Note: the PDK is modified. The flow below ran on ASAP7 with modified .lib files, in which the cells' delays, pin capacitances and power were randomly rescaled. The results are therefore not those of the original ASAP7. The other PDK files (.lef, .gds, wire RC) are unchanged.

**config.mk**
```make
export PLATFORM = asap7
export DESIGN_NAME = throw_ctrl
export DESIGN_NICKNAME = d
export VERILOG_FILES = /design/src/rtl/throw_ctrl.sv
export SDC_FILE = /design/constraint.sdc
export NUM_CORES = 1
export LEC_CHECK = 0
export BUFFER_PORTS_ARGS = -buffer_cell BUFx2_ASAP7_75t_R
export CORE_MARGIN = 3
export CORE_UTILIZATION = 40
export CORNER = WC
export DETAILED_ROUTE_END_ITERATION = 7
export GPL_TIMING_DRIVEN = 0
export PLACE_DENSITY = 0.7
export SKIP_CTS_REPAIR_TIMING = 1
export SYNTH_ARGS = -nofsm -noshare
export SYNTH_HDL_FRONTEND = slang
export SYNTH_SLANG_ARGS = --single-unit
export TNS_END_PERCENT = 5
export WC_NLDM_LIB_FILES = /design/modified/asap7sc7p5t_AO_RVT_SS_nldm_211120.lib /design/modified/asap7sc7p5t_INVBUF_RVT_SS_nldm_220122.lib /design/modified/asap7sc7p5t_OA_RVT_SS_nldm_211120.lib /design/modified/asap7sc7p5t_SIMPLE_RVT_SS_nldm_211120.lib /design/modified/asap7sc7p5t_SEQ_RVT_SS_nldm_220123.lib
```
**constraint.sdc**
```tcl
# times in ps, capacitances in fF
create_clock -name clk40MHz -period 548 [get_ports clk40MHz]
set_input_delay 82.2 -clock clk40MHz [delete_from_list [all_inputs] [get_ports clk40MHz]]
set_output_delay 82.2 -clock clk40MHz [all_outputs]
set_load 1 [all_outputs]
```
**src/rtl/throw_ctrl.sv**
```systemverilog
// Turn and throw sequencer: alternates local/remote turns, converts a held
// throw button into a saturating 5-bit power level, exchanges throws with the
// board link and hands each throw to the trajectory renderer.
module throw_ctrl #(
  parameter int unsigned TICK_DIV  = 1_000_000,  // clk40MHz cycles per power step
  parameter int unsigned MAX_POWER = 31          // charge saturation value, <= 31
) (
  input  logic       clk40MHz,
  input  logic       rst,
  input  logic       game_active,
  input  logic       my_player,
  input  logic       btn_throw,
  input  logic [4:0] in_power,
  input  logic       in_throw_flag,
  input  logic       flight_done,
  output logic [4:0] out_power,
  output logic       out_throw_flag,
  output logic [4:0] throw_power,
  output logic       throw_owner,
  output logic       flight_start,
  output logic       my_turn,
  output logic       charging,
  output logic [4:0] charge_level,
  output logic [7:0] turn
);

  localparam int unsigned   CNT_W     = (TICK_DIV > 1) ? $clog2(TICK_DIV) : 1;
  localparam logic [CNT_W-1:0] TICK_LAST = CNT_W'(TICK_DIV - 1);
  localparam logic [4:0]    POWER_MAX = 5'(MAX_POWER);
  localparam logic          PLAYER_1  = 1'b0;

  typedef enum logic [2:0] {
    WAIT_START,
    MY_AIM,
    CHARGE,
    FLIGHT,
    THEIR_AIM
  } state_t;

  state_t           state;
  logic [CNT_W-1:0] tick_cnt;
  logic             armed;   // button seen released since this turn began

  // Sequencer: state, turn bookkeeping and every registered output.
  always_ff @(posedge clk40MHz) begin
    // NOTE: non-blocking assignments throughout; the default-low strobes below
    // are overridden later in the same block only on the cycle they fire.
    out_throw_flag <= 1'b0;
    flight_start   <= 1'b0;

    if (rst || !game_active) begin
      // Reset and abort share one path: anything in progress is discarded,
      // including a strobe that would otherwise fire this cycle.
      state        <= WAIT_START;
      tick_cnt     <= '0;
      armed        <= 1'b0;
      out_power    <= '0;
      throw_power  <= '0;
      throw_owner  <= 1'b0;
      my_turn      <= 1'b0;
      charging     <= 1'b0;
      charge_level <= '0;
      turn         <= '0;
    end else begin
      unique case (state)
        WAIT_START: begin
          turn <= '0;
          if (my_player == PLAYER_1) begin
            state   <= MY_AIM;
            my_turn <= 1'b1;
          end else begin
            state   <= THEIR_AIM;
          end
        end

        MY_AIM: begin
          // A button already held when the turn starts must be released first.
          if (!btn_throw) begin
            armed <= 1'b1;
          end else if (armed) begin
            state        <= CHARGE;
            charging     <= 1'b1;
            charge_level <= 5'd1;
            tick_cnt     <= '0;
          end
        end

        CHARGE: begin
          if (!btn_throw) begin
            // Level is at least 1 here, so a zero power never reaches the link.
            out_power      <= charge_level;
            out_throw_flag <= 1'b1;
            throw_power    <= charge_level;
            throw_owner    <= my_player;
            flight_start   <= 1'b1;
            armed          <= 1'b0;
            my_turn        <= 1'b0;
            charging       <= 1'b0;
            charge_level   <= '0;
            state          <= FLIGHT;
          end else if (tick_cnt == TICK_LAST) begin
            tick_cnt <= '0;
            if (charge_level < POWER_MAX) begin
              charge_level <= charge_level + 5'd1;
            end
          end else begin
            tick_cnt <= tick_cnt + 1'b1;
          end
        end

        THEIR_AIM: begin
          // Power 0 with the strobe is a link handshake, not a throw.
          if (in_throw_flag && (in_power != 5'd0)) begin
            throw_power  <= in_power;
            throw_owner  <= ~my_player;
            flight_start <= 1'b1;
            state        <= FLIGHT;
          end
        end

        FLIGHT: begin
          // Buttons and remote strobes are ignored until the projectile lands.
          if (flight_done) begin
            turn <= turn + 8'd1;
            if (throw_owner == my_player) begin
              state <= THEIR_AIM;
            end else begin
              state   <= MY_AIM;
              my_turn <= 1'b1;
            end
          end
        end

        default: begin
          state <= WAIT_START;
        end
      endcase
    end
  end

endmodule

```
**asap7_excerpts/config.mk**
```make
# From asap7/config.mk (excerpt)
# The design's config.mk overrides what is set with ?=.
export DONT_USE_CELLS          = *x1p*_ASAP7* *xp*_ASAP7*
export DONT_USE_CELLS          += SDF* ICG*
export MIN_ROUTING_LAYER       ?= M2
export MIN_CLK_ROUTING_LAYER   ?= M4
export MAX_ROUTING_LAYER       ?= M7
```
**asap7_excerpts/tech.lef**
```lef
# From asap7/lef/asap7_tech_1x_201209.lef (excerpt)
LAYER M2
  TYPE ROUTING ;
  DIRECTION HORIZONTAL ;
  WIDTH 0.018 ;
  PITCH 0.045 0.036 ;
END M2
LAYER M3
  TYPE ROUTING ;
  DIRECTION VERTICAL ;
  PITCH 0.036 ;
  WIDTH 0.018 ;
END M3
LAYER M4
  TYPE ROUTING ;
  DIRECTION HORIZONTAL ;
  PITCH 0.048 ;
  WIDTH 0.024 ;
END M4
LAYER M5
  TYPE ROUTING ;
  DIRECTION VERTICAL ;
  PITCH 0.048 ;
  WIDTH 0.024 ;
END M5
LAYER M6
  TYPE ROUTING ;
  DIRECTION HORIZONTAL ;
  PITCH 0.064 ;
  WIDTH 0.032 ;
END M6
LAYER M7
  TYPE ROUTING ;
  DIRECTION VERTICAL ;
  PITCH 0.064 ;
  WIDTH 0.032 ;
  TYPE ROUTING ;
  DIRECTION VERTICAL ;
END M7
# From asap7/lef/asap7sc7p5t_28_R_1x_220121a.lef (excerpt)
SITE asap7sc7p5t
  CLASS CORE ;
  SIZE 0.054 BY 0.270 ;
END asap7sc7p5t
```
**asap7_excerpts/setRC.tcl**
```tcl
# From asap7/setRC.tcl (excerpt)
# Resistance in kohm and capacitance in fF, per um of wire. Final timing uses extracted values instead.
set_layer_rc -layer M2 -resistance 4.62311E-02 -capacitance 1.84542E-01
set_layer_rc -layer M3 -resistance 3.63251E-02 -capacitance 1.53955E-01
set_layer_rc -layer M4 -resistance 2.03083E-02 -capacitance 1.89434E-01
set_layer_rc -layer M5 -resistance 1.93005E-02 -capacitance 1.71593E-01
set_layer_rc -layer M6 -resistance 1.18619E-02 -capacitance 1.76146E-01
set_layer_rc -layer M7 -resistance 1.25311E-02 -capacitance 1.47030E-01
set_wire_rc -signal -resistance 3.23151E-02 -capacitance 1.73323E-01
set_wire_rc -clock -resistance 5.13971E-02 -capacitance 1.44549E-01
```
**asap7_excerpts/modified/cells.lib**
```liberty
/* modified .lib (not the original values) */
/* An excerpt, not the whole library; the values are the modified ones that the flow read. Cells:
   for some kinds of gate, the type with the most instances after synthesis of the first run. Some
   cells of the worst setup path after synthesis of the first run are included. Some of that path's
   arcs have their delay table, with only the index points near the path's slews and loads. Of an
   arc's conditions, only those that set its delay on the path are kept. The other tables are
   samples, cut to their first index points. All files have the units and conditions of the first.
   Everything else is left out. */
/* /design/modified/asap7sc7p5t_AO_RVT_SS_nldm_211120.lib (modified) */
library (asap7sc7p5t_AO_RVT_SS_nldm_211120) {
  delay_model : table_lookup;
  capacitive_load_unit (1,ff);
  leakage_power_unit : "1pW";
  time_unit : "1ps";
  voltage_unit : "1V";
  nom_voltage : 0.63;
  lu_table_template (delay_template_7x7_x1) {
    variable_1 : input_net_transition;
    variable_2 : total_output_net_capacitance;
  }
  cell (AO21x1_ASAP7_75t_R) {
    area : 0.08748;
    leakage_power () {
      value : 925.431;
    }
    pin (Y) {
      direction : output;
      function : "(A1 * A2) + (B)";
      timing () {
        related_pin : "A1";
        timing_sense : positive_unate;
        timing_type : combinational;
        cell_rise (delay_template_7x7_x1) {
          index_1 ("5, 10, 20");
          index_2 ("0.72, 1.44, 2.88");
          values ( \
            "24.0398, 29.1553, 38.5801", \
            "25.27, 30.3885, 39.8119", \
            "27.6493, 32.7345, 42.161" \
          );
        }
      }
    }
    pin (A1) {
      direction : input;
      capacitance : 0.555666;
    }
    pin (A2) {
      direction : input;
      capacitance : 0.570512;
    }
    pin (B) {
      direction : input;
      capacitance : 0.571472;
    }
  }
}
/* /design/modified/asap7sc7p5t_INVBUF_RVT_SS_nldm_220122.lib (modified) */
library (asap7sc7p5t_INVBUF_RVT_SS_nldm_211120) {
  lu_table_template (delay_template_7x7_x1) {
    variable_1 : input_net_transition;
    variable_2 : total_output_net_capacitance;
  }
  cell (BUFx2_ASAP7_75t_R) {
    area : 0.0729;
    leakage_power () {
      value : 980.668;
    }
    pin (Y) {
      direction : output;
      function : "A";
    }
    pin (A) {
      direction : input;
      capacitance : 0.400135;
    }
  }
  cell (BUFx6f_ASAP7_75t_R) {
    area : 0.1458;
    pin (Y) {
      direction : output;
      function : "A";
      timing () {
        related_pin : "A";
        timing_sense : positive_unate;
        timing_type : combinational;
        cell_rise (delay_template_7x7_x1) {
          index_1 ("10, 20, 40, 80");
          index_2 ("2.88, 5.76, 11.52");
          values ( \
            "30.5121, 35.7513, 44.8149", \
            "35.4828, 40.5912, 49.6537", \
            "44.4438, 49.5198, 58.7128", \
            "57.07, 62.4104, 71.734" \
          );
        }
      }
    }
    pin (A) {
      direction : input;
      capacitance : 0.8842;
    }
  }
  cell (INVx1_ASAP7_75t_R) {
    area : 0.04374;
    leakage_power () {
      value : 509.154;
    }
    pin (Y) {
      direction : output;
      function : "!A";
      timing () {
        related_pin : "A";
        timing_sense : negative_unate;
        timing_type : combinational;
        cell_rise (delay_template_7x7_x1) {
          index_1 ("5, 10");
          index_2 ("0.72, 1.44, 2.88");
          values ( \
            "10.4328, 15.3545, 25.0726", \
            "12.2908, 17.2464, 26.9757" \
          );
        }
      }
    }
    pin (A) {
      direction : input;
      capacitance : 0.596129;
    }
  }
}
/* /design/modified/asap7sc7p5t_OA_RVT_SS_nldm_211120.lib (modified) */
library (asap7sc7p5t_OA_RVT_SS_nldm_211120) {
  lu_table_template (delay_template_7x7_x1) {
    variable_1 : input_net_transition;
    variable_2 : total_output_net_capacitance;
  }
  cell (OA211x2_ASAP7_75t_R) {
    area : 0.11664;
    pin (Y) {
      direction : output;
      function : "(A1 * B * C) + (A2 * B * C)";
      timing () {
        related_pin : "B";
        timing_sense : positive_unate;
        timing_type : combinational;
        when : "(A1 * !A2 * C)";
        cell_rise (delay_template_7x7_x1) {
          index_1 ("5, 10, 20, 40");
          index_2 ("1.44, 2.88");
          values ( \
            "45.4669, 53.0663", \
            "47.103, 54.7342", \
            "50.1948, 57.8182", \
            "56.2593, 63.8593" \
          );
        }
      }
    }
    pin (A1) {
      direction : input;
      capacitance : 0.434417;
    }
    pin (A2) {
      direction : input;
      capacitance : 0.462147;
    }
    pin (B) {
      direction : input;
      capacitance : 0.350344;
    }
    pin (C) {
      direction : input;
      capacitance : 0.36015;
    }
  }
  cell (OA21x2_ASAP7_75t_R) {
    area : 0.10206;
    leakage_power () {
      value : 973.315;
    }
    pin (Y) {
      direction : output;
      function : "(A1 * B) + (A2 * B)";
    }
    pin (A1) {
      direction : input;
      capacitance : 0.492485;
    }
    pin (A2) {
      direction : input;
      capacitance : 0.521207;
    }
    pin (B) {
      direction : input;
      capacitance : 0.510344;
    }
  }
}
/* /design/modified/asap7sc7p5t_SIMPLE_RVT_SS_nldm_211120.lib (modified) */
library (asap7sc7p5t_SIMPLE_RVT_SS_nldm_211120) {
  lu_table_template (delay_template_7x7_x1) {
    variable_1 : input_net_transition;
    variable_2 : total_output_net_capacitance;
  }
  power_lut_template (power_template_7x7_x1) {
    variable_1 : input_transition_time;
    variable_2 : total_output_net_capacitance;
  }
  cell (AND2x2_ASAP7_75t_R) {
    area : 0.08748;
    leakage_power () {
      value : 1377.66;
    }
    pin (Y) {
      direction : output;
      function : "(A * B)";
      timing () {
        related_pin : "A";
        timing_sense : positive_unate;
        timing_type : combinational;
        cell_rise (delay_template_7x7_x1) {
          index_1 ("5, 10");
          index_2 ("1.44, 2.88");
          values ( \
            "30.5981, 36.7334", \
            "32.14, 38.2723" \
          );
        }
      }
    }
    pin (A) {
      direction : input;
      capacitance : 0.322197;
    }
    pin (B) {
      direction : input;
      capacitance : 0.353079;
    }
  }
  cell (NAND2x1_ASAP7_75t_R) {
    area : 0.08748;
    leakage_power () {
      value : 591.542;
    }
    pin (Y) {
      direction : output;
      function : "(!A) + (!B)";
      timing () {
        related_pin : "A";
        timing_sense : negative_unate;
        timing_type : combinational;
        cell_rise (delay_template_7x7_x1) {
          index_1 ("5, 10");
          index_2 ("0.72, 1.44");
          values ( \
            "15.5491, 20.4795", \
            "17.257, 22.2298" \
          );
        }
      }
      internal_power () {
        related_pin : "B";
        rise_power (power_template_7x7_x1) {
          index_1 ("5, 10");
          index_2 ("0.72, 1.44, 2.88");
          values ( \
            "0.205929, 0.21237, 0.217056", \
            "0.197472, 0.205537, 0.211123" \
          );
        }
      }
    }
    pin (A) {
      direction : input;
      capacitance : 0.767666;
    }
    pin (B) {
      direction : input;
      capacitance : 0.767289;
    }
  }
  cell (NOR2x1_ASAP7_75t_R) {
    area : 0.08748;
    leakage_power () {
      value : 1068.5;
    }
    pin (Y) {
      direction : output;
      function : "(!A * !B)";
      timing () {
        related_pin : "A";
        timing_sense : negative_unate;
        timing_type : combinational;
        cell_rise (delay_template_7x7_x1) {
          index_1 ("5, 10");
          index_2 ("0.72, 1.44");
          values ( \
            "22.1721, 29.5657", \
            "24.7671, 32.2156" \
          );
        }
      }
    }
    pin (A) {
      direction : input;
      capacitance : 0.705154;
    }
    pin (B) {
      direction : input;
      capacitance : 0.716741;
    }
  }
  cell (OR2x6_ASAP7_75t_R) {
    area : 0.17496;
    pin (Y) {
      direction : output;
      function : "(A) + (B)";
      timing () {
        related_pin : "B";
        timing_sense : positive_unate;
        timing_type : combinational;
        cell_fall (delay_template_7x7_x1) {
          index_1 ("40, 80");
          index_2 ("2.88, 5.76, 11.52");
          values ( \
            "51.3755, 56.0189, 63.4089", \
            "60.6734, 65.4451, 73.0208" \
          );
        }
      }
    }
    pin (A) {
      direction : input;
      capacitance : 0.863923;
    }
    pin (B) {
      direction : input;
      capacitance : 0.850904;
    }
  }
  cell (OR3x1_ASAP7_75t_R) {
    area : 0.08748;
    leakage_power () {
      value : 781.131;
    }
    pin (Y) {
      direction : output;
      function : "(A) + (B) + (C)";
      internal_power () {
        related_pin : "C";
        rise_power (power_template_7x7_x1) {
          index_1 ("5, 10, 20");
          index_2 ("0.72, 1.44, 2.88");
          values ( \
            "0.100797, 0.104413, 0.107265", \
            "0.0987827, 0.102399, 0.105443", \
            "0.0938418, 0.0968859, 0.100095" \
          );
        }
      }
    }
    pin (A) {
      direction : input;
      capacitance : 0.499753;
    }
    pin (B) {
      direction : input;
      capacitance : 0.464922;
    }
    pin (C) {
      direction : input;
      capacitance : 0.465396;
    }
  }
  cell (XOR2x2_ASAP7_75t_R) {
    area : 0.16038;
    leakage_power () {
      value : 2007.83;
    }
    pin (Y) {
      direction : output;
      function : "(A * !B) + (!A * B)";
      timing () {
        related_pin : "B";
        timing_sense : negative_unate;
        timing_type : combinational;
        when : "A";
        cell_rise (delay_template_7x7_x1) {
          index_1 ("20, 40, 80");
          index_2 ("1.44, 2.88, 5.76");
          values ( \
            "69.2792, 77.0572, 90.4468", \
            "77.9133, 85.6699, 99.0818", \
            "90.7894, 98.5265, 111.962" \
          );
        }
      }
    }
    pin (A) {
      direction : input;
      capacitance : 0.906563;
    }
    pin (B) {
      direction : input;
      capacitance : 0.964237;
    }
  }
}
/* /design/modified/asap7sc7p5t_SEQ_RVT_SS_nldm_220123.lib (modified) */
library (asap7sc7p5t_SEQ_RVT_SS_nldm_220123) {
  lu_table_template (delay_template_7x7) {
    variable_1 : input_net_transition;
    variable_2 : total_output_net_capacitance;
  }
  power_lut_template (passive_power_template_7x1) {
    variable_1 : input_transition_time;
  }
  cell (DFFHQNx1_ASAP7_75t_R) {
    area : 0.2916;
    leakage_power () {
      value : 1227.81;
    }
    pin (QN) {
      direction : output;
      function : "IQN";
      timing () {
        related_pin : "CLK";
        timing_sense : non_unate;
        timing_type : rising_edge;
        cell_fall (delay_template_7x7) {
          index_1 ("5, 10, 20");
          index_2 ("0.72, 1.44");
          values ( \
            "88.9369, 99.6544", \
            "91.2755, 101.988", \
            "95.9438, 106.656" \
          );
        }
      }
    }
    pin (CLK) {
      direction : input;
      capacitance : 0.428772;
      internal_power () {
        when : "(!D * !QN)";
        fall_power (passive_power_template_7x1) {
          index_1 ("5, 10, 20");
          values ( \
            "0.491919, 0.489627, 0.485161" \
          );
        }
      }
    }
    pin (D) {
      direction : input;
      capacitance : 0.503737;
    }
    ff (IQN,IQNN) {
      clocked_on : "CLK";
      next_state : "!D";
    }
  }
}
```
(results with the modified .lib)
# Word-level counts from Yosys, hierarchy flattened
# Cells that the tools add are included.
[totals]
register_bits = 52
[classes]
addsub = 3
order_cmp = 1
n_eq_ne = 17
mux = 40
bitwise = 3
n_reduce_logical = 19
[op_table]
columns = ["op", "count"]
rows = [
  ["20-bit 2-to-1 mux", 4],
  ["20-bit case mux with 2 select lines", 1],
  ["5-bit 2-to-1 mux", 7],
  ["3-bit 2-to-1 mux", 7],
  ["20-bit by 1-bit adder with 20-bit output (second input constant)", 1],
  ["20-bit == test (second input constant)", 1],
  ["5-bit case mux with 2 select lines", 2],
  ["2-bit != test (second input constant)", 9],
  ["8-bit case mux with 2 select lines", 1],
  ["3-bit case mux with 5 select lines", 1],
  ["5-bit AND reduction", 3],
  ["1-bit 2-to-1 mux", 11],
  ["8-bit by 1-bit adder with 8-bit output (second input constant)", 1],
  ["8-bit 2-to-1 mux", 1],
  ["1-bit case mux with 2 select lines", 4],
  ["4-bit AND reduction", 2],
  ["3-bit by 2-bit == test with 1-bit output (second input constant)", 2],
  ["3-bit != test (second input constant)", 2],
  ["3-bit AND reduction", 2],
  ["2-bit nonzero test", 3],
  ["5-bit by 1-bit adder with 5-bit output (second input constant)", 1],
  ["5-bit < comparator (second input constant)", 1],
  ["5-bit nonzero test", 1],
  ["2-bit AND reduction", 2],
  ["11 further kinds", 13],
]

# Logic depth before layout (Yosys ltp)
# Gate-level depths: netlist of the first run.
[depth]
ltp_word = 5
ltp_mapped = 10
mapped_depth_nobuf = 6

# Least setup slack after synthesis of the first run
# No wires, ideal clock.
[synth_path]
path_type = "register to register"
start = "register tick_cnt[0]"
end = "register tick_cnt[16]"
setup_ps = 35.7
arrival_ps = 542.0
path_slack_ps = -29.7
stages_incl_launch_ff = 9
synth_period_minus_slack_ps = 577.7
cell_sequence = "DFFHQNx1 > BUFx6f > OR3x1 > OR4x2 > OR2x6 > OR4x1 > XOR2x2 > OA211x2 > BUFx6f"
[synth_between]
elab_chain_cells = 4
elab_cells_between_ends = 5
cone_classes = "1 x add/sub; 1 x eq/ne; 3 x mux"
[synth_rtl]
columns = ["item", "line", "source"]
rows = [
  ["start, declared", "41", "logic [CNT_W-1:0] tick_cnt;"],
  ["start signal, assigned", "107", "tick_cnt <= tick_cnt + 1'b1;"],
  ["20-bit by 1-bit adder with 20-bit output / 20-bit == test (equally long branches)", "107, 101", ""],
  ["20-bit 2-to-1 mux (*)", "101", "end else if (tick_cnt == TICK_LAST) begin"],
  ["20-bit 2-to-1 mux (*)", "89", "if (!btn_throw) begin"],
  ["20-bit case mux with 2 select lines (*)", "65", "unique case (state)"],
]
# Mark *: on every way between the ends. The rest lies on a longest branch, timed or not. The select of a mux whose other input is x is not followed.
# A chain may end at the register's enable or synchronous reset.

# Final worst setup path of the first run
[layout_path]
start = "register tick_cnt[0]"
end = "register tick_cnt[12]"
# The elaborated chain is that of the path after synthesis.

# Use of the excerpt's cells after synthesis of the first run
[synth_cells_by_type]
columns = ["cell", "count", "area_um2"]
rows = [
  ["DFFHQNx1", 52, 15.163],
  ["INVx1", 47, 2.056],
  ["NAND2x1", 28, 2.449],
  ["BUFx2", 27, 1.968],
  ["OR3x1", 26, 2.274],
  ["AND2x2", 22, 1.925],
  ["OA21x2", 19, 1.939],
  ["AO21x1", 18, 1.575],
  ["OA211x2", 15, 1.750],
  ["NOR2x1", 13, 1.137],
  ["XOR2x2", 7, 1.123],
  ["BUFx6f", 2, 0.292],
  ["OR2x6", 1, 0.175],
  ["types not in the excerpt (18)", 81, 8.806],
  ["total", 358, 42.632],
]

# Worst setup path after synthesis of the first run, arc by arc
# No wires, ideal clock.
[synth_launch]
path_type = "register to register"
launch_clk_at_ps = 0.0
[synth_path_arcs]
columns = ["cell", "pins", "edges", "input_transition_ps", "fanout", "load_fF", "cell_delay_ps", "out_arrival_ps"]
rows = [
  ["DFFHQNx1", "CLK->QN", "rise->fall", 0.0, 1, 0.88, 89.0, 89.0],
  ["BUFx6f", "A->Y", "fall->fall", 42.2, 7, 4.15, 51.4, 140.4],
  ["OR3x1", "A->Y", "fall->fall", 20.6, 2, 0.92, 48.1, 188.5],
  ["OR4x2", "D->Y", "fall->fall", 23.8, 7, 3.61, 90.2, 278.7],
  ["OR2x6", "B->Y", "fall->fall", 43.0, 5, 2.61, 51.6, 330.3],
  ["OR4x1", "D->Y", "fall->fall", 19.1, 1, 0.96, 65.9, 396.2],
  ["XOR2x2", "B->Y", "fall->rise", 28.0, 1, 0.35, 66.9, 463.1],
  ["OA211x2", "B->Y", "rise->rise", 17.4, 1, 0.88, 46.4, 509.5],
  ["BUFx6f", "A->Y", "rise->rise", 22.8, 1, 0.50, 32.5, 542.0],
]
[synth_path_end]
arrival_ps = 542.0
t_required_ps = 512.3
path_slack_ps = -29.7

(results with the modified .lib)
==> results.yml, run 1 <==
outcome:
  status: "complete, but fails checks"
  violations: "negative setup slack"
min_path:
  min_from: "btn_throw"
  hp-class: "in -> reg"
  hold_end: "armed$_SDFFE_PP0P_"
  min_path_cells: 3
clock_tree:
  clock-sinks: 52
  cts_tree: "done"
  clockBufferDepth: 2
  root_buffer: "BUFx2"
  cts-htree-levels: 2
  clock_latency_ps: 119
  clkSlewWorstSetupHoldPaths_ps: 92
  cts_buffers: 5
power_and_ir_drop:
  combPwrFrac_pct: 12.9
  power.density_nw_per_um2: 3150
  p_int_w: 0.000122
  sw_frac_of_total_pct: 22.6
  p_sw_w: 0.0000357
  peakVddDrop_mv: 1.21
  clockPowerShare_pct: 24.9
  p_leak_nw: 389
  pwr-share-seq_pct: 62.2
synthesis:
  synth_area_per_cell_um2: 0.119
  synthAdderAreaFrac_pct: 0
  syn-num-nets: 370
  synth_area_um2: 42.6
  synth-compound-area-share_pct: 19.9
  yosys_warnings: 1
  post_synth_xor_area_fraction_pct: 3.76
  ys_seq_area_share_pct: 35.6
  ys_seq_elements: 52
  yosysUniqueCellTypes: 31
  netlist_instances: 358
  synthSimpleGateAreaFrac_pct: 29.6
  synth_comb_area_leader: "simple AND/OR/NAND/NOR gates"
route:
  routed_via_density: 6.73
  drt-pass1-iter-count: 2
  top_layer: "M5"
  drt_iter0_drc: 101
  routedWlPerCell_um: 1.85
  drt.antenna.violating_nets: 0
  wirelength_um: 897
  route.m4.wl_um: 79
  wl_m2_um: 335
  post-route-drc-count: 0
  vias: 3270
  m3_length_um: 433
layout:
  n_fill_cell: 540
  drive_gt1_share_pct: 42.2
  nets: 423
  antenna_cells: 0
  area_delta_synth_final_pct: 17.6
  final_cell_area_um2: 50.2
timing:
  final.period_utilization_pct: 107
  fmax_mhz: 1710
  worst_pin_slew_ps: 187
  drv_slew: 0
  whs_ps: 14.0
  skew_ps: 12.2
  rsz0062_at_grt: "true"
  max-slew-margin-rel_pct: 41.4
  setup-violations-final: 12
  fin_ws_ps: -38.0
  finalHoldViolations: 0
  period_minus_slack_ps: 586
critical_path:
  cp.arrival_ps: 683
  r2r_slack_ps: -38
  crit_required_ps: 645
  critPathLaunchType: "flop"
  critPathCaptureType: "flop"
  crit_fanout: 5
  cpPeakStageDelay_ps: 125
  slowest_stage: "DFFHQNx1"
  r2r_start: "tick_cnt[0]$_SDFFE_PP0P_"
  crit_top_cell: "BUFx6f"
  path_cells: "BUFx6f -> OR3x1 -> OR4x2 -> BUFx6f -> OR5x2 -> XOR2x2 -> AND2x2"
  criticalPathCategory: "reg -> reg"
  worstReg2RegEnd: "tick_cnt[12]$_SDFFE_PP0P_"
  ff2ff_path_depth: 7
die:
  num_io_pins: 40
  fp-row-count: 37
  dieArea_um2: 266
  core_um2: 102
  die_height_um: 16.3
  die_x_um: 16.3
  start_util_pct: 41.6
global_routing:
  grt_max_degree: 15
  overflow: 0
  grt_pass1_vias: 2795
  grt_usage_pct: 3.91
  grt_pass1_wl_um: 1370
placed_design:
  post_dp_cell_area_um2: 47.6
  dp_hpwl_um: 667
  gp_congestion: 0.520
  io_buffers: 38
run:
  drv_cap: 0
-- synthesized netlist by cell type --
| cell type | instances | area (µm²) |
|---|---|---|
| DFFHQNx1 | 52 | 15.2 |
| INVx1 | 47 | 2.06 |
| NAND2x1 | 28 | 2.45 |
| BUFx2 | 27 | 1.97 |
| OR3x1 | 26 | 2.27 |
| AND2x2 | 22 | 1.92 |
| AND3x1 | 19 | 1.66 |
| OA21x2 | 19 | 1.94 |
| AO21x1 | 18 | 1.57 |
| OA211x2 | 15 | 1.75 |
| NOR2x1 | 13 | 1.14 |
| AOI21x1 | 9 | 1.05 |
| OR4x1 | 9 | 0.919 |
| XOR2x2 | 7 | 1.12 |
| AO22x1 | 6 | 0.787 |
| OAI21x1 | 6 | 0.700 |
| OR4x2 | 6 | 0.700 |
| AND4x1 | 4 | 0.408 |
| BUFx3 | 4 | 0.350 |
| OR2x2 | 4 | 0.350 |
| XNOR2x2 | 3 | 0.481 |
| AO32x1 | 2 | 0.233 |
| BUFx6f | 2 | 0.292 |
| OR5x1 | 2 | 0.233 |
| OR5x2 | 2 | 0.262 |
| AO221x1 | 1 | 0.146 |
| AO33x2 | 1 | 0.146 |
| BUFx5 | 1 | 0.117 |
| OAI22x1 | 1 | 0.146 |
| OR2x4 | 1 | 0.117 |
| OR2x6 | 1 | 0.175 |
-- critical path, delay by kind of cell, from the launching register on --
kind	cells	cell delay [ps]
buffers and inverters	2	100
DFF	1	125
and+or+nand+nor	4	269
xor gates and xnor gates	1	67
-- per-layer routing --
metal  global-route usage (%)  vias to the layer above
M1                          -                     1303
M2                       8.40                     1751
M3                       7.64                      178
M4                       1.37                       38
M5                       1.57                        0
M6                          0                        0
M7                          0                        -
-- worst max-delay path by stage --
| stage | startpoint | end | slack, ps | cells after the start |
|---|---|---|---|---|
| final | tick_cnt[0]$_SDFFE_PP0P_ | tick_cnt[12]$_SDFFE_PP0P_ | -38 | 7 |
| after floorplan | tick_cnt[0]$_SDFFE_PP0P_ | tick_cnt[16]$_SDFFE_PP0P_ | -27 | 8 |
| after global placement | state[1]$_SDFFE_PP0P_ | tick_cnt[10]$_SDFFE_PP0P_ | -56 | 9 |
| after global routing | tick_cnt[0]$_SDFFE_PP0P_ | tick_cnt[12]$_SDFFE_PP0P_ | -47 | 7 |
| after CTS | state[1]$_SDFFE_PP0P_ | tick_cnt[10]$_SDFFE_PP0P_ | -79 | 9 |
| after detailed placement | state[1]$_SDFFE_PP0P_ | tick_cnt[10]$_SDFFE_PP0P_ | -58 | 9 |
-- logic make-up after synthesis --
logic type             after synthesis
flip-flops                          52
AND/OR/NAND/NOR                    137
XOR/XNOR                            10
buffers and inverters               81
AO/OA/AOI/OAI                       78
-- placed cells by master, fill, tap and decap left out, drive strengths merged --
cell,instances
AO221,1
AO21,18
AND4,4
OAI22,1
BUF,88
OR2,6
AO32,2
NAND2,28
OR4,15
AO22,6
INV,47
OR5,4
OR3,26
XNOR2,3
NOR2,13
AOI21,9
AND3,19
AND2,22
DFFHQN,52
OA21,19
OAI21,6
AO33,1
XOR2,7
OA211,15
-- final cells by class --
type | instances | area, µm² | area share, %
clock buffer | 8 | 0.714 | 1.42
multi-input combinational | 225 | 22.9 | 45.6
inverter | 47 | 2.14 | 4.27
timing repair buffer | 47 | 4.08 | 8.14
tap | 74 | 2.16 | 4.30
buffer | 33 | 3.02 | 6.02
sequential | 52 | 15.2 | 30.2
-- stage by stage --
step                      util (%)  instances  total power (W)  TNS, ps  setup WS [ps]
after global placement        46.4        470         0.000121     -351          -55.9
after floorplan                  -        358         0.000117    -46.8          -26.7
after detailed placement      46.4        470         0.000121     -389          -58.5
final                         48.9        486         0.000158     -146          -38.0
after CTS                     47.1        478         0.000157     -800          -79.4
after global routing          48.9        486         0.000163     -310          -47.0
-- power groups by stage --
| stage | clock network [W] | registers (W) | logic, W |
|---|---|---|---|
| global route | 0.0000425 | 0.0000986 | 0.0000214 |
| floorplan | 0 | 0.000102 | 0.0000153 |
| global placement | 0 | 0.000102 | 0.0000187 |
| detailed placement | 0 | 0.000102 | 0.0000188 |
| finish | 0.0000393 | 0.0000983 | 0.0000203 |
| CTS | 0.0000402 | 0.0000982 | 0.0000189 |
-- registers in the layout, summed over array words and instances (netlist names) --
| register | flops |
|---|---|
| out_power | 5 |
| throw_owner | 1 |
| out_throw_flag | 1 |
| charging | 1 |
| charge_level | 5 |
| turn | 8 |
| flight_start | 1 |
| state | 3 |
| armed | 1 |
| my_turn | 1 |
| tick_cnt | 20 |
| throw_power | 5 |
Note: power is estimated with default switching activity, not from simulation.
==> run 2, diff against run 1 <==
- PLACE_DENSITY: 0.7 -> unset
- PLACE_DENSITY_LB_ADDON: unset -> 0.15
(results with the modified .lib)
==> run 2 against run 1 <==
Net effect:
- clock power is 18% higher
- clock-buffer cell count decreased by 1
- maximum frequency fell by 1.2%
- non-clock buffer count shrank 6
- the run still ends with negative setup slack unresolved
- sequential power about the same
- worst hold slack worse by 6.6 ps
- largest cell class unchanged
==> results.yml, run 2 (synthesized netlist as in run 1, its figures left out) <==
timing:
  setup-violations-final: 17
  fin_ws_ps: -45.0
  fmax_mhz: 1690
  rsz0062_at_grt: "true"
  period_minus_slack_ps: 593
  worst_pin_slew_ps: 166
  final.period_utilization_pct: 108
  drv_slew: 0
  skew_ps: 15.2
  whs_ps: 7.40
  max-slew-margin-rel_pct: 48.2
  finalHoldViolations: 0
placed_design:
  post-place-cells: 470
  dp_slack_ps: -58.0
  io_buffers: 38
  dp_hpwl_um: 694
  gp_congestion: 0.538
  post_dp_cell_area_um2: 47.6
route:
  vias: 3174
  routedWlPerCell_um: 1.89
  routed_via_density: 6.61
  post-route-drc-count: 0
  drt-pass1-iter-count: 3
  wirelength_um: 906
  drt.antenna.violating_nets: 0
  drt_iter0_drc: 50
layout:
  antenna_cells: 0
  largest-register: "tick_cnt"
  most-common-layout-cells: "BUFx2 (66), DFFHQNx1 (52), INVx1 (44), NAND2x1 (27), OR3x1 (26)"
  reg.largest.list: "tick_cnt: 20 flops, turn: 8 flops"
  largest_reg_flops: 20
  drive_gt1_share_pct: 41.6
  final_cell_area_um2: 49.2
  nets: 417
  instances_no_fill: 480
  area_delta_synth_final_pct: 15.4
  final_common_cell: "BUFx2"
power_and_ir_drop:
  peakVddDrop_mv: 1.07
  power_w: 0.000165
  power.density_nw_per_um2: 3350
  p_leak_nw: 370
die:
  die_height_um: 16.3
  fp-row-count: 37
  core_um2: 102
  num_io_pins: 40
  start_util_pct: 41.6
  die_x_um: 16.3
  dieArea_um2: 266
outcome:
  violations: "negative setup slack"
  status: "complete, but fails checks"
global_routing:
  grt_pass1_vias: 2828
  grt_pass1_wl_um: 1410
  overflow: 0
  grt_max_degree: 17
  grt_usage_pct: 4.01
clock_tree:
  cts-htree-levels: 2
  cts_buffers: 5
  clock_latency_ps: 120
  clock-sinks: 52
  root_buffer: "BUFx2"
  clkSlewWorstSetupHoldPaths_ps: 106
  cts_tree: "done"
  clockBufferDepth: 2
critical_path:
  ff2ff_path_depth: 8
  path_cells: "BUFx6f -> OR3x1 -> AO21x2 -> BUFx6f -> OR3x1 -> XOR2x2 -> OA211x2 -> BUFx2"
  crit_fanout: 5
  critPathLaunchType: "flop"
  critPathBufInv: 3
  path_delay_family: "flip-flops"
  cp.arrival_ps: 687
  crit_required_ps: 642
  criticalPathCategory: "reg -> reg"
  critPathCaptureType: "flop"
  cpPeakStageDelay_ps: 165
  path_depth: 8
  slowest_stage: "DFFHQNx1"
min_path:
  min_path_cells: 3
  hp-class: "in -> reg"
run:
  drv_cap: 0
-- run 2: cell count changes in the layout (fill, tap and decap cells not counted) --
cell	change
BUFx4	-2
OR2x4	+1
AO21x1	-1
AND2x4	-1
AO21x2	+1
BUFx3	-1
BUFx2	+2
OR2x6	-1
INVx2	+1
AND2x2	+1
BUFx12f	+1
BUFx6f	-7
-- run 2: final timing paths --
path | endpoint | start | slack [ps]
worst max-delay path | tick_cnt[9]$_SDFFE_PP0P_ | state[0]$_SDFFE_PP0P_ | -45
worst min-delay path | armed$_SDFFE_PP0P_ | btn_throw | 7
worst min register to register | charging$_SDFFE_PP0P_ | charging$_SDFFE_PP0P_ | 101
worst max register to register | tick_cnt[9]$_SDFFE_PP0P_ | state[0]$_SDFFE_PP0P_ | -45
-- run 2: worst register-to-register path, stage by stage, from the launching register on --
cell and delay [ps]:
DFFHQNx1 165, BUFx6f 63, OR3x1 48, AO21x2 44, BUFx6f 44, OR3x1 56, XOR2x2 67, OA211x2 45
BUFx2 36
-- run 2: layout make-up --
class,instances,area [µm²]
clock inverters,1,0.102
plain buffers,33,2.99
well taps,74,2.16
flip-flops and latches,52,15.2
repair buffers,41,3.15
clock buffers,7,0.773
multi-input cells,225,22.8
inverters,47,2.10
fillers,569,53.3
-- run 2: metal layers --
metal  vias to the layer above  routed length [µm]  track usage [%]
M1                        1290                   -                -
M7                           -                   0                0
M6                           0                   0                0
M5                           0                  41             1.24
M4                          34                  74             1.69
M3                         125                 396             7.28
M2                        1725                 393             9.36
-- run 2: where the power goes --
group          switching [W]  total (W)  leakage (nW)  internal [W]
logic             0.00000930  0.0000200           311     0.0000103
clock network      0.0000291  0.0000464          8.14     0.0000174
registers        0.000000628  0.0000986          51.1     0.0000979
-- run 2: through the flow --
step | utilization, % | setup TNS [ps]
global route | 48.0 | -573
finish | 48.0 | -319
CTS | 47.3 | -847
global placement | 46.4 | -391
floorplan | - | -46.8
detailed placement | 46.4 | -405
==> run 3, diff against run 2 <==
- CORE_MARGIN: 3 -> unset
(results with the modified .lib)
==> run 3 against run 2 <==
Net effect:
- the flow still finishes with violations (negative setup slack)
- register-to-register slack improved by 11 ps
- worst setup slack improved by 11 ps
- clock skew down 3.5 ps
- combinational power is 5% higher
- die area shrank 43%
- critical path depth down 1
- non-clock buffer count is 7 higher
- highest routed layer unchanged
==> results.yml, run 3 (synthesized netlist as in run 1, its figures left out) <==
timing:
  drv_slew: 0
  period_minus_slack_ps: 582
  max-slew-margin-rel_pct: 46.6
  finalHoldViolations: 0
  setup-violations-final: 6
  skew_ps: 11.7
  worst_pin_slew_ps: 171
  whs_ps: 20.0
  fmax_mhz: 1720
  final.period_utilization_pct: 106
  rsz0062_at_grt: "true"
  fin_ws_ps: -33.8
clock_tree:
  root_buffer: "BUFx2"
  clock_latency_ps: 125
  clockBufferDepth: 2
  cts_buffers: 5
  clock-sinks: 52
  cts-htree-levels: 2
  clkSlewWorstSetupHoldPaths_ps: 97
  cts_tree: "done"
route:
  drt-pass1-iter-count: 3
  vias: 3074
  drt_iter0_drc: 94
  routed_via_density: 6.31
  post-route-drc-count: 0
  drt.antenna.violating_nets: 0
  routedWlPerCell_um: 1.70
  wirelength_um: 829
global_routing:
  overflow: 0
  grt_pass1_vias: 2907
  grt_usage_pct: 6.90
  grt_max_degree: 16
  grt_pass1_wl_um: 1350
layout:
  reg.largest.list: "tick_cnt: 20 flops, turn: 8 flops"
  n_fill_cell: 540
  area_delta_synth_final_pct: 18.2
  largest-register: "tick_cnt"
  nets: 424
  largest_reg_flops: 20
  drive_gt1_share_pct: 42.6
  antenna_cells: 0
  final_common_cell: "BUFx2"
  most-common-layout-cells: "BUFx2 (66), DFFHQNx1 (52), INVx1 (44), NAND2x1 (27), OR3x1 (26)"
critical_path:
  cpPeakStageDelay_ps: 125
  r2r_slack_ps: -34
  critPathLaunchType: "flop"
  path_delay_family: "simple AND/OR/NAND/NOR gates"
  cp.arrival_ps: 682
  critPathCaptureType: "flop"
  critPathBufInv: 1
  slowest_stage: "DFFHQNx1"
  crit_fanout: 7
  crit_required_ps: 648
  criticalPathCategory: "reg -> reg"
  path_cells: "BUFx6f -> OR3x1 -> OR4x2 -> OR2x6 -> OR4x1 -> XOR2x2 -> OA211x2"
die:
  dieArea_um2: 152
  fp-row-count: 37
  die_height_um: 12.3
  num_io_pins: 40
  die_x_um: 12.3
  start_util_pct: 41.6
  core_um2: 102
outcome:
  status: "complete, but fails checks"
  violations: "negative setup slack"
power_and_ir_drop:
  power.density_nw_per_um2: 3290
  power_w: 0.000166
  p_leak_nw: 391
  peakVddDrop_mv: 1.60
placed_design:
  dp_hpwl_um: 607
  gp_congestion: 0.533
  io_buffers: 38
run:
  drv_cap: 0
min_path:
  hp-class: "in -> reg"
[run 3: cell count changes in the layout (fill, tap and decap cells not counted), sizes merged]
cell / delta
BUF: +8
INV: -1
[run 3: final timing paths]
check	start	depth (start not counted)	end
max	tick_cnt[0]$_SDFFE_PP0P_	7	tick_cnt[16]$_SDFFE_PP0P_
min reg2reg	charging$_SDFFE_PP0P_	1	charging$_SDFFE_PP0P_
max reg2reg	tick_cnt[0]$_SDFFE_PP0P_	7	tick_cnt[16]$_SDFFE_PP0P_
min	flight_done	4	turn[3]$_SDFFE_PP0P_
[run 3: routing by layer]
layer  track usage (%)  routed length, µm  vias up
M2                16.0                362     1621
M1                   -                  -     1304
M5                1.72                 23        0
M7                   0                  0        -
M3                13.1                380      124
M6                   0                  0        0
M4                2.99                 63       25
[run 3: layout make-up]
class / instances / area [µm²] / share of cell area [%]
clock buffer: 8 / 0.919 / 1.82
timing repair buffer: 48 / 4.16 / 8.24
inverter: 47 / 2.14 / 4.25
multi-input combinational: 225 / 22.8 / 45.3
sequential: 52 / 15.2 / 30.1
tap: 74 / 2.16 / 4.28
buffer: 33 / 3.03 / 6.02
[run 3: power breakdown]
part           switching (W)  internal [W]   total, W
logic             0.00000952     0.0000112  0.0000211
clock network      0.0000277     0.0000188  0.0000465
registers        0.000000666     0.0000977  0.0000984
[run 3: worst reg2reg max path: cells and delay by family (launching register included)]
kind	cells	stage delay, ps
AOI/OAI and AO/OA	1	46
and+or+nand+nor	4	270
xor gates and xnor gates	1	68
buffers and inverters	1	51
DFF	1	125
[run 3: per-stage QoR]
stage          setup slack [ps]  instance area, µm²  setup TNS (ps)  util, %  instances
5_1_grt                   -47.9                50.4            -251     49.2        487
6_report                  -33.8                50.4           -98.6     49.2        487
3_3_place_gp              -59.6                47.6            -424     46.4        470
2_1_floorplan             -26.7                42.6           -46.8        -        358
4_1_cts                   -84.5                48.5            -861     47.3        478
3_5_place_dp              -60.6                47.6            -422     46.4        470
